<file path="src/rtl/mul_share_pkg.sv">
// Package: mul_share_pkg
// Shared widths, operand/result types and the product helper used by the
// multiplier-sharing arbiter and its pipeline.
package mul_share_pkg;

    localparam int unsigned OP_W  = 8;
    localparam int unsigned RES_W = 16;

    typedef struct packed {
        logic [OP_W-1:0] a;
        logic [OP_W-1:0] b;
    } mul_op_t;

    typedef struct packed {
        logic [RES_W-1:0] data;
    } mul_res_t;

    // Full-precision unsigned product; 8x8 always fits in 16 bits.
    function automatic mul_res_t mul_prod(input mul_op_t op);
        mul_res_t r;
        r.data = RES_W'(op.a) * RES_W'(op.b);
        return r;
    endfunction

endpackage

</file>
<file path="src/rtl/mul_pipe.sv">
// Module: mul_pipe
// LATENCY-stage registered unsigned multiplier. The product is formed on entry
// and then carried, with a valid bit and requester id, through the stages.
// Ports:
//   clk, rst_n   clock, asynchronous active-low reset
//   in_valid     operation entering this cycle
//   in_op        operands A/B
//   in_id        requester tag
//   out_valid    last-stage valid (one cycle per operation)
//   out_res      product; holds last delivered value while out_valid=0
//   out_id       tag of out_res; holds like out_res
//   busy         any stage holds a valid operation
module mul_pipe
    import mul_share_pkg::*;
#(
    parameter int unsigned LATENCY = 2,
    parameter int unsigned ID_W    = 2
) (
    input  logic            clk,
    input  logic            rst_n,
    input  logic            in_valid,
    input  mul_op_t         in_op,
    input  logic [ID_W-1:0] in_id,
    output logic            out_valid,
    output mul_res_t        out_res,
    output logic [ID_W-1:0] out_id,
    output logic            busy
);

    logic [LATENCY-1:0] stage_vld;

    for (genvar s = 0; s < LATENCY; s++) begin : g_stage
        logic            vld_in;
        mul_res_t        res_in;
        logic [ID_W-1:0] id_in;
        logic            vld_q;
        mul_res_t        res_q;
        logic [ID_W-1:0] id_q;

        if (s == 0) begin : g_first
            assign vld_in = in_valid;
            assign res_in = mul_prod(in_op);
            assign id_in  = in_id;
        end else begin : g_next
            assign vld_in = g_stage[s-1].vld_q;
            assign res_in = g_stage[s-1].res_q;
            assign id_in  = g_stage[s-1].id_q;
        end

        always_ff @(posedge clk or negedge rst_n) begin
            if (!rst_n) begin
                vld_q <= 1'b0;
            end else begin
                vld_q <= vld_in;
            end
        end

        // Payload only moves with a valid op, so the last stage naturally
        // holds the previously delivered result between strobes.
        if (s == LATENCY - 1) begin : g_last
            always_ff @(posedge clk or negedge rst_n) begin
                if (!rst_n) begin
                    res_q <= '0;
                    id_q  <= '0;
                end else if (vld_in) begin
                    res_q <= res_in;
                    id_q  <= id_in;
                end
            end
        end else begin : g_mid
            always_ff @(posedge clk) begin
                if (vld_in) begin
                    res_q <= res_in;
                    id_q  <= id_in;
                end
            end
        end

        assign stage_vld[s] = vld_q;
    end

    assign out_valid = g_stage[LATENCY-1].vld_q;
    assign out_res   = g_stage[LATENCY-1].res_q;
    assign out_id    = g_stage[LATENCY-1].id_q;
    assign busy      = |stage_vld;

endmodule

</file>
<file path="src/rtl/mul_share_arbiter.sv">
// Module: mul_share_arbiter
// Shares one pipelined 8x8 multiplier between NUM_REQ requesters using
// round-robin arbitration; at most one operation accepted per cycle.
// Ports:
//   clk, rst_n   clock, asynchronous active-low reset
//   req_valid    per-requester operand-ready
//   req_a/req_b  per-requester operands
//   req_ready    one-hot (or zero) grant; accept = valid & ready
//   hold         block new accepts; in-flight ops still complete
//   res_valid    one-hot single-cycle result strobe
//   res_data     product of the owning requester
//   res_id       index of the owning requester
//   busy         at least one operation in flight
module mul_share_arbiter
    import mul_share_pkg::*;
#(
    parameter int unsigned NUM_REQ = 4,
    parameter int unsigned LATENCY = 2
) (
    input  logic                                clk,
    input  logic                                rst_n,
    input  logic [NUM_REQ-1:0]                  req_valid,
    input  logic [NUM_REQ-1:0][OP_W-1:0]        req_a,
    input  logic [NUM_REQ-1:0][OP_W-1:0]        req_b,
    output logic [NUM_REQ-1:0]                  req_ready,
    input  logic                                hold,
    output logic [NUM_REQ-1:0]                  res_valid,
    output logic [RES_W-1:0]                    res_data,
    output logic [$clog2(NUM_REQ)-1:0]          res_id,
    output logic                                busy
);

    localparam int unsigned ID_W = $clog2(NUM_REQ);

    logic [ID_W-1:0] ptr_q, ptr_d;
    logic [ID_W-1:0] gnt_id;
    logic            gnt_found;
    logic            accept;
    mul_op_t         op;
    logic            pipe_valid;
    mul_res_t        pipe_res;
    logic [ID_W-1:0] pipe_id;

    // Search from ptr upward, wrapping; first valid requester wins.
    always_comb begin
        logic [ID_W-1:0] idx;
        req_ready = '0;
        gnt_id    = '0;
        gnt_found = 1'b0;
        idx       = '0;
        if (rst_n && !hold) begin
            for (int k = 0; k < int'(NUM_REQ); k++) begin
                idx = ID_W'((int'(ptr_q) + k) % int'(NUM_REQ));
                if (!gnt_found && req_valid[idx]) begin
                    gnt_found      = 1'b1;
                    gnt_id         = idx;
                    req_ready[idx] = 1'b1;
                end
            end
        end
    end

    assign accept = gnt_found;

    always_comb begin
        ptr_d = ptr_q;
        if (accept) begin
            ptr_d = (gnt_id == ID_W'(NUM_REQ - 1)) ? '0 : gnt_id + 1'b1;
        end
    end

    always_ff @(posedge clk or negedge rst_n) begin
        if (!rst_n) begin
            ptr_q <= '0;
        end else begin
            ptr_q <= ptr_d;
        end
    end

    assign op.a = req_a[gnt_id];
    assign op.b = req_b[gnt_id];

    mul_pipe #(
        .LATENCY (LATENCY),
        .ID_W    (ID_W)
    ) u_mul_pipe (
        .clk       (clk),
        .rst_n     (rst_n),
        .in_valid  (accept),
        .in_op     (op),
        .in_id     (gnt_id),
        .out_valid (pipe_valid),
        .out_res   (pipe_res),
        .out_id    (pipe_id),
        .busy      (busy)
    );

    always_comb begin
        res_valid = '0;
        for (int i = 0; i < int'(NUM_REQ); i++) begin
            res_valid[i] = pipe_valid && (pipe_id == ID_W'(i));
        end
    end

    assign res_data = pipe_res.data;
    assign res_id   = pipe_id;

endmodule

</file>
<file path="config.mk">
export PLATFORM = asap7
export DESIGN_NAME = mul_share_arbiter
export DESIGN_NICKNAME = d
export VERILOG_FILES = /design/src/rtl/mul_share_pkg.sv /design/src/rtl/mul_pipe.sv /design/src/rtl/mul_share_arbiter.sv
export SDC_FILE = /design/constraint.sdc
export NUM_CORES = 1
export LEC_CHECK = 0
export BUFFER_PORTS_ARGS = -buffer_cell BUFx2_ASAP7_75t_R
export CORE_ASPECT_RATIO = 0.5
export CORE_MARGIN = 0.5
export CORE_UTILIZATION = 31
export CORNER = TC
export DETAILED_ROUTE_END_ITERATION = 7
export GPL_TIMING_DRIVEN = 0
export SETUP_SLACK_MARGIN = 40.0
export SYNTH_ARGS = -nofsm -noshare
export SYNTH_HDL_FRONTEND = slang
export SYNTH_SLANG_ARGS = --single-unit
</file>
<file path="constraint.sdc">
# times in ps, capacitances in fF
create_clock -name clk -period 910 [get_ports clk]
set_clock_uncertainty 15 [all_clocks]
set_input_delay 91 -clock clk [delete_from_list [all_inputs] [get_ports clk]]
set_output_delay 91 -clock clk [all_outputs]
set_load 3 [all_outputs]
</file>
==> out/qor.yml, run 1 <==
outcome:
  status: "finished, final reports clean"
route:
  drt_iter0_drc: 90
  drtPass1Iterations: 4
  ant_nets: 0
  avgViaCountPerCell: 6.786
  wl_per_cell_um: 1.900
  vias: 5449
  drc: 0
  postRouteWirelength_mm: 1.526
setup_path:
  cp_slowest_cell: "FAx1"
  crit_required_ps: 939
  worstPathMaxFanout: 7
  max_stage_delay_ps: 74
  crit_top_cell: "FAx1"
  critPathLaunchType: "flop"
  path_class: "flop to flop"
  crit_path_end_kind: "flop"
  cp.arrival_ps: 933
floorplan:
  placeableCoreArea_um2: 214.4
  die_w_um: 21.95
  ios: 98
  fp.dieH_um: 11.47
  start_util_pct: 31.71
  rows: 38
  die-area_um2: 251.8
clock_tree:
  cts.path.max_buffers: 2
  cts_tree: "built"
  cts-root-buf: "BUFx4"
  clock-sinks: 40
  cts_inserted_buffers: 5
  cts_max_level: 2
  hold_buffers: 0
  clock_latency_ps: 56
  cts.reportedPaths.clkPinSlew_ps: 24
sta:
  hold_viol: 0
  drv_slew: 0
  tightest_slew_ps: 109.6
  layout_min_cycle_time_ps: 904.3
  setup_tns_ps: 0
  slew_headroom_pct: 65.75
  rsz0062_at_grt: "true"
  fmax_mhz: 1106
  post-route-period-util_pct: 99.37
  finalSetupViolCount: 0
finish:
  stdcell_area_um2: 84.36
  syn2layout_area_growth_pct: 24.06
  n_antenna_cell: 0
  fin_nets: 830
  fin_util_pct: 39.34
  final_layout_size_suffix_gt1_share_pct: 57.50
synth:
  synth_seq_cells: 40
  ys.flop_type: "DFFASRHQNx1"
  syn_inst: 554
  yosysWarnings: 1
  netlist_area_um2: 68.00
  syn_avg_cell_area_um2: 0.1227
  yosysSeqAreaShare_pct: 19.98
  ys_types: 38
  async_reset_ff_share_pct: 55.00
grt:
  grt-ovfl-total: 0
  groute.usage.overall_pct: 7.505
  grt_pass1_vias: 5293
  grt_first_pass_wirelength_mm: 2.529
  grt_start_max_net_pins: 25
power:
  p_per_area_nw_per_um2: 8711
  leakage_uw: 0.07046
  ir_drop_uv: 2434
  power.total_uw: 734.9
job:
  cap_violations: 0
place:
  dp_hpwl_mm: 1.242
  portBuffers: 97
  dpl_cell_area_um2: 78.97
  place.gp.congestion: 0.5642
worst_hold_path:
  hold_class: "input pin to asynchronous set/reset pin"
-- power breakdown --
group / switching (µW) / internal, µW / total (µW)
sequential: 11.8 / 81.9 / 93.7
clock: 16.8 / 15.2 / 32.0
combinational: 260 / 349 / 609
total: 289 / 446 / 735
-- cell usage after synthesis, drive strengths merged, types with 2 or more instances --
| cell type | instances | area share (%) |
|---|---|---|
| AOI211 | 3 | 0.77 |
| AO221 | 16 | 3.4 |
| DFFASRHQN | 22 | 12 |
| NOR2 | 10 | 1.3 |
| MAJ | 15 | 2.9 |
| OA21 | 53 | 8.0 |
| OA31 | 2 | 0.64 |
| AO21 | 25 | 3.2 |
| AND3 | 11 | 1.4 |
| BUF | 36 | 5.3 |
| OA22 | 3 | 0.64 |
| INV | 74 | 4.8 |
| OA211 | 35 | 6.0 |
| AOI221 | 2 | 0.60 |
| DFFHQN | 18 | 7.7 |
| NAND2 | 38 | 4.9 |
| OR3 | 9 | 1.2 |
| FA | 33 | 9.9 |
| OR2 | 7 | 0.90 |
| AOI21 | 7 | 1.2 |
| AO211 | 2 | 0.69 |
| XOR2 | 13 | 3.1 |
| OAI21 | 14 | 2.4 |
| AND2 | 73 | 9.4 |
| OR4 | 3 | 0.45 |
| AO31 | 2 | 0.69 |
| XNOR2 | 21 | 5.0 |
-- layer usage --
metal	wire length [µm]	vias up	track usage (%)
M6	0	0	0
M4	102	50	1.222
M7	0	-	0
M2	726	3031	20.89
M3	669	261	13.41
M5	28	0	1.139
M1	-	2107	-
-- registers in the layout (all words and copies together) (netlist names) --
| name | cells |
|---|---|
| u_mul_pipe.g_stage.vld_q | 1 |
| u_mul_pipe.out_valid | 1 |
| u_mul_pipe.out_id | 2 |
| u_mul_pipe.g_stage.id_q | 2 |
| u_mul_pipe.g_stage.res_q | 16 |
| ptr_q | 2 |
| u_mul_pipe.out_res | 16 |
-- through the flow --
stage / cells / setup slack [ps] / hold slack [ps]
final: 803 / 5.718 / 18.73
after global routing: 803 / -31.83 / 19.83
after CTS: 799 / 8.051 / 18.62
after detailed placement: 748 / -143.7 / 38.35
after global placement: 748 / -137.4 / 37.67
after floorplan: 575 / 3.670 / 35.75
-- area by class of cell --
type                            count  area, µm²
Clock buffer                        7     0.7582
Tie cell                           22     0.9623
Inverter                           74      3.324
Tap cell                           76      2.216
Timing Repair Buffer              144      11.33
Multi-Input combinational cell    403      47.87
Clock inverter                      1    0.08748
Fill cell                        1130      130.1
Sequential cell                    40      13.59
Buffer                             36      4.228
-- final timing paths --
kind	from	endpoint	slack, ps	cells after the start
min in group clk	u_mul_pipe.g_stage[0].id_q[1]$_DFFE_PP_	u_mul_pipe.g_stage[0].id_q[1]$_DFFE_PP_	38	1
max in group asynchronous	rst_n	u_mul_pipe.out_res[10]$_DFFE_PN0P_	833	1
setup / recovery	ptr_q[1]$_DFFE_PN0P_	u_mul_pipe.g_stage[0].res_q[14]$_DFFE_PP_	6	28
hold / removal	rst_n	u_mul_pipe.out_res[0]$_DFFE_PN0P_	19	1
setup reg to reg	ptr_q[1]$_DFFE_PN0P_	u_mul_pipe.g_stage[0].res_q[14]$_DFFE_PP_	6	28
hold reg to reg	u_mul_pipe.g_stage[0].id_q[1]$_DFFE_PP_	u_mul_pipe.g_stage[0].id_q[1]$_DFFE_PP_	38	1
-- kinds of logic after synthesis --
family	synth area share [%]
flops	19.98
simple gates	19.88
compound gates	29.18
xor+xnor	8.019
buf+inv	10.08
fa+ha+maj	12.80
other cells	0.06432
-- critical path: cells and delay by family, from the launching register on --
kind,cells,cell delay [ps]
AOI/OAI and AO/OA,9,232
xor gates and xnor gates,1,31
adders and majority gates,6,262
buffers and inverters,8,182
DFF,1,71
and+or+nand+nor,4,89
-- cells in the final DEF (no fill, tap or decap), drive strengths merged, types with 21 or more instances in the layout --
master     instances
XNOR2             21
DFFASRHQN         22
INV               75
OA21              53
TIEHI             22
OA211             35
NAND2             38
AO21              25
BUF              187
AND2              73
FA                33
-- repair_timing --
item	in CTS	in global routing
pin swaps	31	6
resized for setup	10	0
setup buffers	39	4
setup endpoints to repair	5	4
cloned	4	0
Power figures use the tool's default switching activity.
==> inputs of run 2 (changes only) <==
--- a/config.mk
+++ b/config.mk
@@ -12,7 +12,6 @@
 export CORNER = TC
 export DETAILED_ROUTE_END_ITERATION = 7
 export GPL_TIMING_DRIVEN = 0
-export SETUP_SLACK_MARGIN = 40.0
 export SYNTH_ARGS = -nofsm -noshare
 export SYNTH_HDL_FRONTEND = slang
 export SYNTH_SLANG_ARGS = --single-unit
==> run 2 against run 1 <==
Net effect: die area unchanged; non-clock buffer count down 14; sequential cell count unchanged; sequential share of layout area up 0.33 points; register-to-register slack about the same; global-route usage down 0.29 points; via count down 1.9%; maximum frequency up 0.12%; critical path depth down 1; hold slack better by 0.97 ps; largest power group unchanged.
==> out/qor.yml, run 2 (synthesis results as in run 1) <==
outcome:
  status: "finished, final reports clean"
setup_path:
  cp-startpoint: "ptr_q[0]$_DFFE_PN0P_"
  r2r-end: "u_mul_pipe.g_stage[0].res_q[13]$_DFFE_PP_"
  critPathLaunchType: "flop"
  crit_required_ps: 948  # +10 ps
  r2r_start: "ptr_q[0]$_DFFE_PN0P_"
  path_class: "flop to flop"
  cp_top_family: "adder cells"
  reg2reg_slack_ps: 7  # about the same
  crit_path_end_kind: "flop"
  cp_slowest_cell: "DFFASRHQNx1"
  worstPathMaxFanout: 8  # +1
  reg2reg_depth: 27  # -3.6%
  cp.arrival_ps: 942  # +9 ps
  worst-path-buf-inv: 6  # -2
  max_stage_delay_ps: 83  # +9 ps
sta:
  rsz0062_at_grt: "true"
  slew_headroom_pct: 67.49  # +1.7 points
  setup_ws_ps: 6.762  # +1.043 ps
  whs_ps: 19.70  # +0.9739 ps
  drv_slew: 0  # unchanged
  fmax_mhz: 1107  # +0.12%
  finalSetupViolCount: 0  # unchanged
  post-route-period-util_pct: 99.26  # -0.11 points
  tightest_slew_ps: 104.0  # -5.560 ps
  hold_viol: 0  # unchanged
  layout_min_cycle_time_ps: 903.2  # -1.043 ps
clock_tree:
  cts_tree: "built"
  clock-sinks: 40  # unchanged
  cts_inserted_buffers: 5  # unchanged
  cts.reportedPaths.clkPinSlew_ps: 23  # about the same
  cts.path.max_buffers: 2  # unchanged
  cts_max_level: 2  # unchanged
  hold_buffers: 0  # unchanged
  clock_latency_ps: 55  # about the same
  cts-root-buf: "BUFx4"
finish:
  fin_nets: 817  # -1.6%
  final_cell_mix: "BUFx2 (106), INVx1 (72), AND2x2 (69)"
  layout_commonest_cell: "BUFx2"
  fin_util_pct: 38.55  # -0.80 points
  multiInputGateArea_um2: 47.88  # about the same
  n_antenna_cell: 0  # unchanged
  syn2layout_area_growth_pct: 21.55
  seq_area_um2: 13.59  # unchanged
  num-fill-cells: 1078  # -4.6%
  final_layout_size_suffix_gt1_share_pct: 56.72  # -0.77 points
floorplan:
  ios: 98  # unchanged
  placeableCoreArea_um2: 214.4  # unchanged
  die_w_um: 21.95  # unchanged
  die-area_um2: 251.8  # unchanged
  rows: 38  # unchanged
  fp.dieH_um: 11.47  # unchanged
  start_util_pct: 31.71  # unchanged
grt:
  groute.usage.overall_pct: 7.213  # -0.29 points
  grt_first_pass_wirelength_mm: 2.413  # -4.6%
  grt_start_max_net_pins: 25  # unchanged
  grt_pass1_vias: 5030  # -5.0%
  grt-ovfl-total: 0  # unchanged
power:
  leakage_uw: 0.06783  # -3.7%
  clkPwrFrac_pct: 4.6  # +0.2 points
  switching_share_pct: 39.73  # +0.40 points
  p_per_area_nw_per_um2: 8711  # about the same
  power.internal_uw: 433.9  # -2.7%
  pwr-share-comb_pct: 82.4  # -0.5 points
  ir_drop_uv: 2734  # +12%
  p_switching_uw: 286.0  # -1.0%
  seqPwrFrac_pct: 13.0  # +0.2 points
route:
  wl_m2_um: 714  # -1.7%
  wl_per_cell_um: 1.911  # +0.58%
  vias: 5347  # -1.9%
  routed.top_layer: "M5"
  avgViaCountPerCell: 6.768  # -0.26%
  m4WireLength_um: 130  # +27%
  wl_m3_um: 639  # -4.5%
  drt_iter0_drc: 89  # -1.1%
  postRouteWirelength_mm: 1.510  # -1.0%
  drtPass1Iterations: 3  # -1
  drc: 0  # unchanged
  ant_nets: 0  # unchanged
place:
  place.gp.congestion: 0.5588  # -0.96%
  preCtsSetupSlack_ps: -143.7  # -0.03000 ps
  portBuffers: 97  # unchanged
  dp_hpwl_mm: 1.226  # -1.3%
job:
  cap_violations: 0  # unchanged
worst_hold_path:
  hold_class: "input pin to asynchronous set/reset pin"
run 2: cell count changes in the layout (fill, tap and decap cells not counted), moves of 2 or more:
cell    previous run  this run
BUFx4f             6         2
AND2x2            67        69
BUFx3             51        48
AND2x4             6         4
BUFx6f            14        11
run 2: how the worst max path moves through the flow:
stage	end	slack, ps	cells after the start
after floorplan	u_mul_pipe.g_stage[0].res_q[13]$_DFFE_PP_	1	26
after global placement	u_mul_pipe.g_stage[0].res_q[14]$_DFFE_PP_	-143	26
after detailed placement	u_mul_pipe.g_stage[0].res_q[14]$_DFFE_PP_	-144	26
after CTS	u_mul_pipe.g_stage[0].res_q[14]$_DFFE_PP_	0.6	28
after global routing	u_mul_pipe.g_stage[0].res_q[13]$_DFFE_PP_	-23	27
final	u_mul_pipe.g_stage[0].res_q[13]$_DFFE_PP_	7	27
run 2: area by class of cell:
| cell class | instances | area share, % |
|---|---|---|
| multi-input cells | 404 | 57.93 |
| flip-flops and latches | 40 | 16.44 |
| repair buffers | 137 | 12.88 |
| inverters | 74 | 3.951 |
| plain buffers | 29 | 3.916 |
| well taps | 76 | 2.681 |
| tie cells | 22 | 1.164 |
| clock buffers | 8 | 1.041 |
run 2: power groups by stage:
stage                     logic (µW)  registers [µW]  clock network [µW]
after CTS                        579            93.7                33.4
final                            594            93.6                32.8
after detailed placement         536            95.8                   0
after floorplan                  480            94.4                   0
after global routing             621            94.7                34.9
after global placement           531            95.6                   0
run 2: worst register-to-register path, stage delays in order, from the launching register on:
cell         delay, ps
DFFASRHQNx1         83
AOI21x1             19
OA211x2             31
BUFx6f              22
OAI21x1             18
BUFx6f              24
BUFx12f             20
AND2x2              20
AO21x1              22
OA21x2              36
AND2x4              30
FAx1                41
BUFx3               26
XOR2x2              36
FAx1                39
INVx1               18
FAx1                74
INVx1               25
FAx1                27
MAJx2               34
MAJx2               28
MAJx2               28
MAJx2               33
OA21x2              26
OA21x2              23
OA22x2              30
OR4x1               39
OA211x2             35
run 2: layer usage:
layer,track usage (%),vias up
M2,20.25,2931
M6,0,0
M1,-,2084
M7,0,-
M4,1.577,48
M5,1.042,0
M3,12.47,284
run 2: metrics by stage:
step / TNS [ps] / cells / cell area (µm²) / power [µW]
detailed placement: -541.7 / 748 / 78.24 / 631.7
CTS: 0 / 777 / 81.09 / 705.9
floorplan: 0 / 575 / 68.95 / 574.7
global placement: -503.8 / 748 / 78.24 / 627.1
finish: 0 / 790 / 82.65 / 720.0
global route: -63.64 / 790 / 82.65 / 750.3
run 2: repair_timing:
action | 4_1_cts | 5_1_grt
setup buffers | 25 | 16
gates cloned | 0 | 1
resized for setup | 5 | 9
setup endpoints to repair | 4 | 3
pin swaps | 20 | 29
==> inputs of run 3 (changes only) <==
--- a/config.mk
+++ b/config.mk
@@ -12,6 +12,8 @@
 export CORNER = TC
 export DETAILED_ROUTE_END_ITERATION = 7
 export GPL_TIMING_DRIVEN = 0
+export HOLD_SLACK_MARGIN = 10.0
+export SETUP_SLACK_MARGIN = 10.0
 export SYNTH_ARGS = -nofsm -noshare
 export SYNTH_HDL_FRONTEND = slang
 export SYNTH_SLANG_ARGS = --single-unit
==> run 3 against run 2 <==
Net effect: non-clock buffer count up 13; count of clock-buffer cells in the layout down 1; register-to-register slack about the same; sequential cell count unchanged; maximum frequency about the same; total power up 1.5%; clock power down 2%; combinational power up 2%; worst setup slack worse by 0.51 ps; critical endpoint is now u_mul_pipe.g_stage[0].res_q[14]$_DFFE_PP_; largest power group unchanged; highest routed layer unchanged.
==> out/qor.yml, run 3 (synthesis results as in run 1) <==
outcome:
  status: "finished, final reports clean"
grt:
  grt-ovfl-total: 0  # unchanged
  grt_start_max_net_pins: 25  # unchanged
  grt_first_pass_wirelength_mm: 2.527  # +4.7%
  grt_pass1_vias: 5284  # +5.0%
  groute.usage.overall_pct: 7.499  # +0.29 points
setup_path:
  cp.arrival_ps: 933  # -9 ps
  crit_required_ps: 939  # -9 ps
  crit_path_end_kind: "flop"
  max_stage_delay_ps: 73  # -10 ps
  crit_top_cell: "FAx1"
  worstPathMaxFanout: 7  # -1
  cp_slowest_cell: "FAx1"
  path_class: "flop to flop"
  critPathLaunchType: "flop"
clock_tree:
  cts.path.max_buffers: 2  # unchanged
  clock_latency_ps: 56  # about the same
  cts_tree: "built"
  cts.reportedPaths.clkPinSlew_ps: 24  # about the same
  clock-sinks: 40  # unchanged
  cts_inserted_buffers: 5  # unchanged
  cts_max_level: 2  # unchanged
  hold_buffers: 0  # unchanged
  cts-root-buf: "BUFx4"
sta:
  setup_ws_ps: 6.253  # -0.5089 ps
  rsz0062_at_grt: "true"
  finalSetupViolCount: 0  # unchanged
  slew_headroom_pct: 66.26  # -1.2 points
  whs_ps: 18.73  # -0.9739 ps
  hold_viol: 0  # unchanged
  layout_min_cycle_time_ps: 903.7  # +0.5089 ps
  fmax_mhz: 1107  # about the same
  tightest_slew_ps: 108.0  # +3.928 ps
  drv_slew: 0  # unchanged
  post-route-period-util_pct: 99.31  # about the same
place:
  preCtsSetupSlack_ps: -143.7  # +0.03000 ps
  dpl_cell_area_um2: 78.97  # +0.93%
  place_inst: 748  # unchanged
  place.gp.congestion: 0.5642  # +0.97%
  dp_hpwl_mm: 1.242  # +1.3%
  portBuffers: 97  # unchanged
route:
  drtPass1Iterations: 4  # +1
  m4WireLength_um: 103  # -21%
  wl_m2_um: 725  # +1.5%
  postRouteWirelength_mm: 1.526  # +1.1%
  drt_iter0_drc: 77  # -13%
  drc: 0  # unchanged
  wl_m3_um: 671  # +5.0%
  avgViaCountPerCell: 6.797  # +0.42%
  vias: 5451  # +1.9%
  wl_per_cell_um: 1.903  # -0.45%
  ant_nets: 0  # unchanged
finish:
  num-fill-cells: 1130  # +4.8%
  fin_util_pct: 39.30  # +0.75 points
  final_cells: 802  # +1.5%
  n_antenna_cell: 0  # unchanged
  stdcell_area_um2: 84.27  # +2.0%
  layout_commonest_cell: "BUFx2"
  fin_nets: 829  # +1.5%
  final_cell_mix: "BUFx2 (107), INVx1 (71), AND2x2 (67)"
  syn2layout_area_growth_pct: 23.93
  final_layout_size_suffix_gt1_share_pct: 57.44  # +0.72 points
floorplan:
  fp.dieH_um: 11.47  # unchanged
  rows: 38  # unchanged
  die_w_um: 21.95  # unchanged
  start_util_pct: 31.71  # unchanged
  ios: 98  # unchanged
  die-area_um2: 251.8  # unchanged
  placeableCoreArea_um2: 214.4  # unchanged
power:
  leakage_uw: 0.07029  # +3.6%
  clkPwrFrac_pct: 4.4  # -0.2 points
  pwr-share-comb_pct: 82.8  # +0.4 points
  ir_drop_uv: 2446  # -11%
  p_switching_uw: 288.7  # +0.92%
  power.internal_uw: 442.3  # +1.9%
  switching_share_pct: 39.49  # -0.24 points
  seqPwrFrac_pct: 12.8  # -0.2 points
  p_per_area_nw_per_um2: 8674  # -0.42%
worst_hold_path:
  hold_class: "input pin to asynchronous set/reset pin"
job:
  cap_violations: 0  # unchanged
[run 3: repair_timing]
item / 4_1_cts / 5_1_grt
endpoints found under the setup margin: 4 / 3
setup buffers: 39 / 3
gates resized for setup: 10 / 0
cloned: 4 / 0
pin swaps: 30 / 6
[run 3: power groups by stage]
stage | Sequential, µW | Clock (µW) | Combinational, µW
3_3_place_gp | 95.7 | 0 | 534
6_report | 93.7 | 32.1 | 605
3_5_place_dp | 95.9 | 0 | 539
2_1_floorplan | 94.4 | 0 | 483
4_1_cts | 93.8 | 32.6 | 602
5_1_grt | 94.9 | 33.7 | 635
[run 3: final cells by class]
class	instances	area [µm²]	area share, %
Tap cell	76	2.216	2.630
Multi-Input combinational cell	403	47.87	56.80
Inverter	74	3.324	3.945
Timing Repair Buffer	143	11.24	13.34
Clock inverter	1	0.08748	0.1038
Buffer	36	4.228	5.017
Sequential cell	40	13.59	16.12
Clock buffer	7	0.7582	0.8997
Tie cell	22	0.9623	1.142
[run 3: metal layers]
layer | vias to the layer above | global-route usage [%] | share of wire, %
M1 | 2105 | - | -
M2 | 3031 | 20.89 | 48
M3 | 267 | 13.38 | 44
M4 | 48 | 1.222 | 6.7
M5 | 0 | 1.139 | 1.7
M6 | 0 | 0 | 0
M7 | - | 0 | 0
[run 3: metrics by stage]
step	setup TNS, ps	total power (µW)
after CTS	0	728.7
after floorplan	0	576.9
after global placement	-472.4	629.7
after global routing	-73.96	763.9
final	0	731.0
after detailed placement	-527.0	634.6
[run 3: final timing paths]
path                                                          from  cells after the start                                         to  slack (ps)
max                                           ptr_q[1]$_DFFE_PN0P_                     28  u_mul_pipe.g_stage[0].res_q[14]$_DFFE_PP_           6
min                                                          rst_n                      1          u_mul_pipe.out_res[0]$_DFFE_PN0P_          19
max reg2reg                                   ptr_q[1]$_DFFE_PN0P_                     28  u_mul_pipe.g_stage[0].res_q[14]$_DFFE_PP_           6
min reg2reg                u_mul_pipe.g_stage[0].id_q[1]$_DFFE_PP_                      1    u_mul_pipe.g_stage[0].id_q[1]$_DFFE_PP_          38
max in group asynchronous                                    rst_n                      1         u_mul_pipe.out_res[10]$_DFFE_PN0P_         834
min in group clk           u_mul_pipe.g_stage[0].id_q[1]$_DFFE_PP_                      1    u_mul_pipe.g_stage[0].id_q[1]$_DFFE_PP_          38
[run 3: critical path: cells and delay by family, from the launching register on]
kind                     cells  cell delay, ps
flip-flops                   1              71
AND/OR/NAND/NOR              4              90
AO/OA/AOI/OAI                9             232
XOR/XNOR                     1              31
adder cells (fa/ha/maj)      6             261
buffers and inverters        8             182
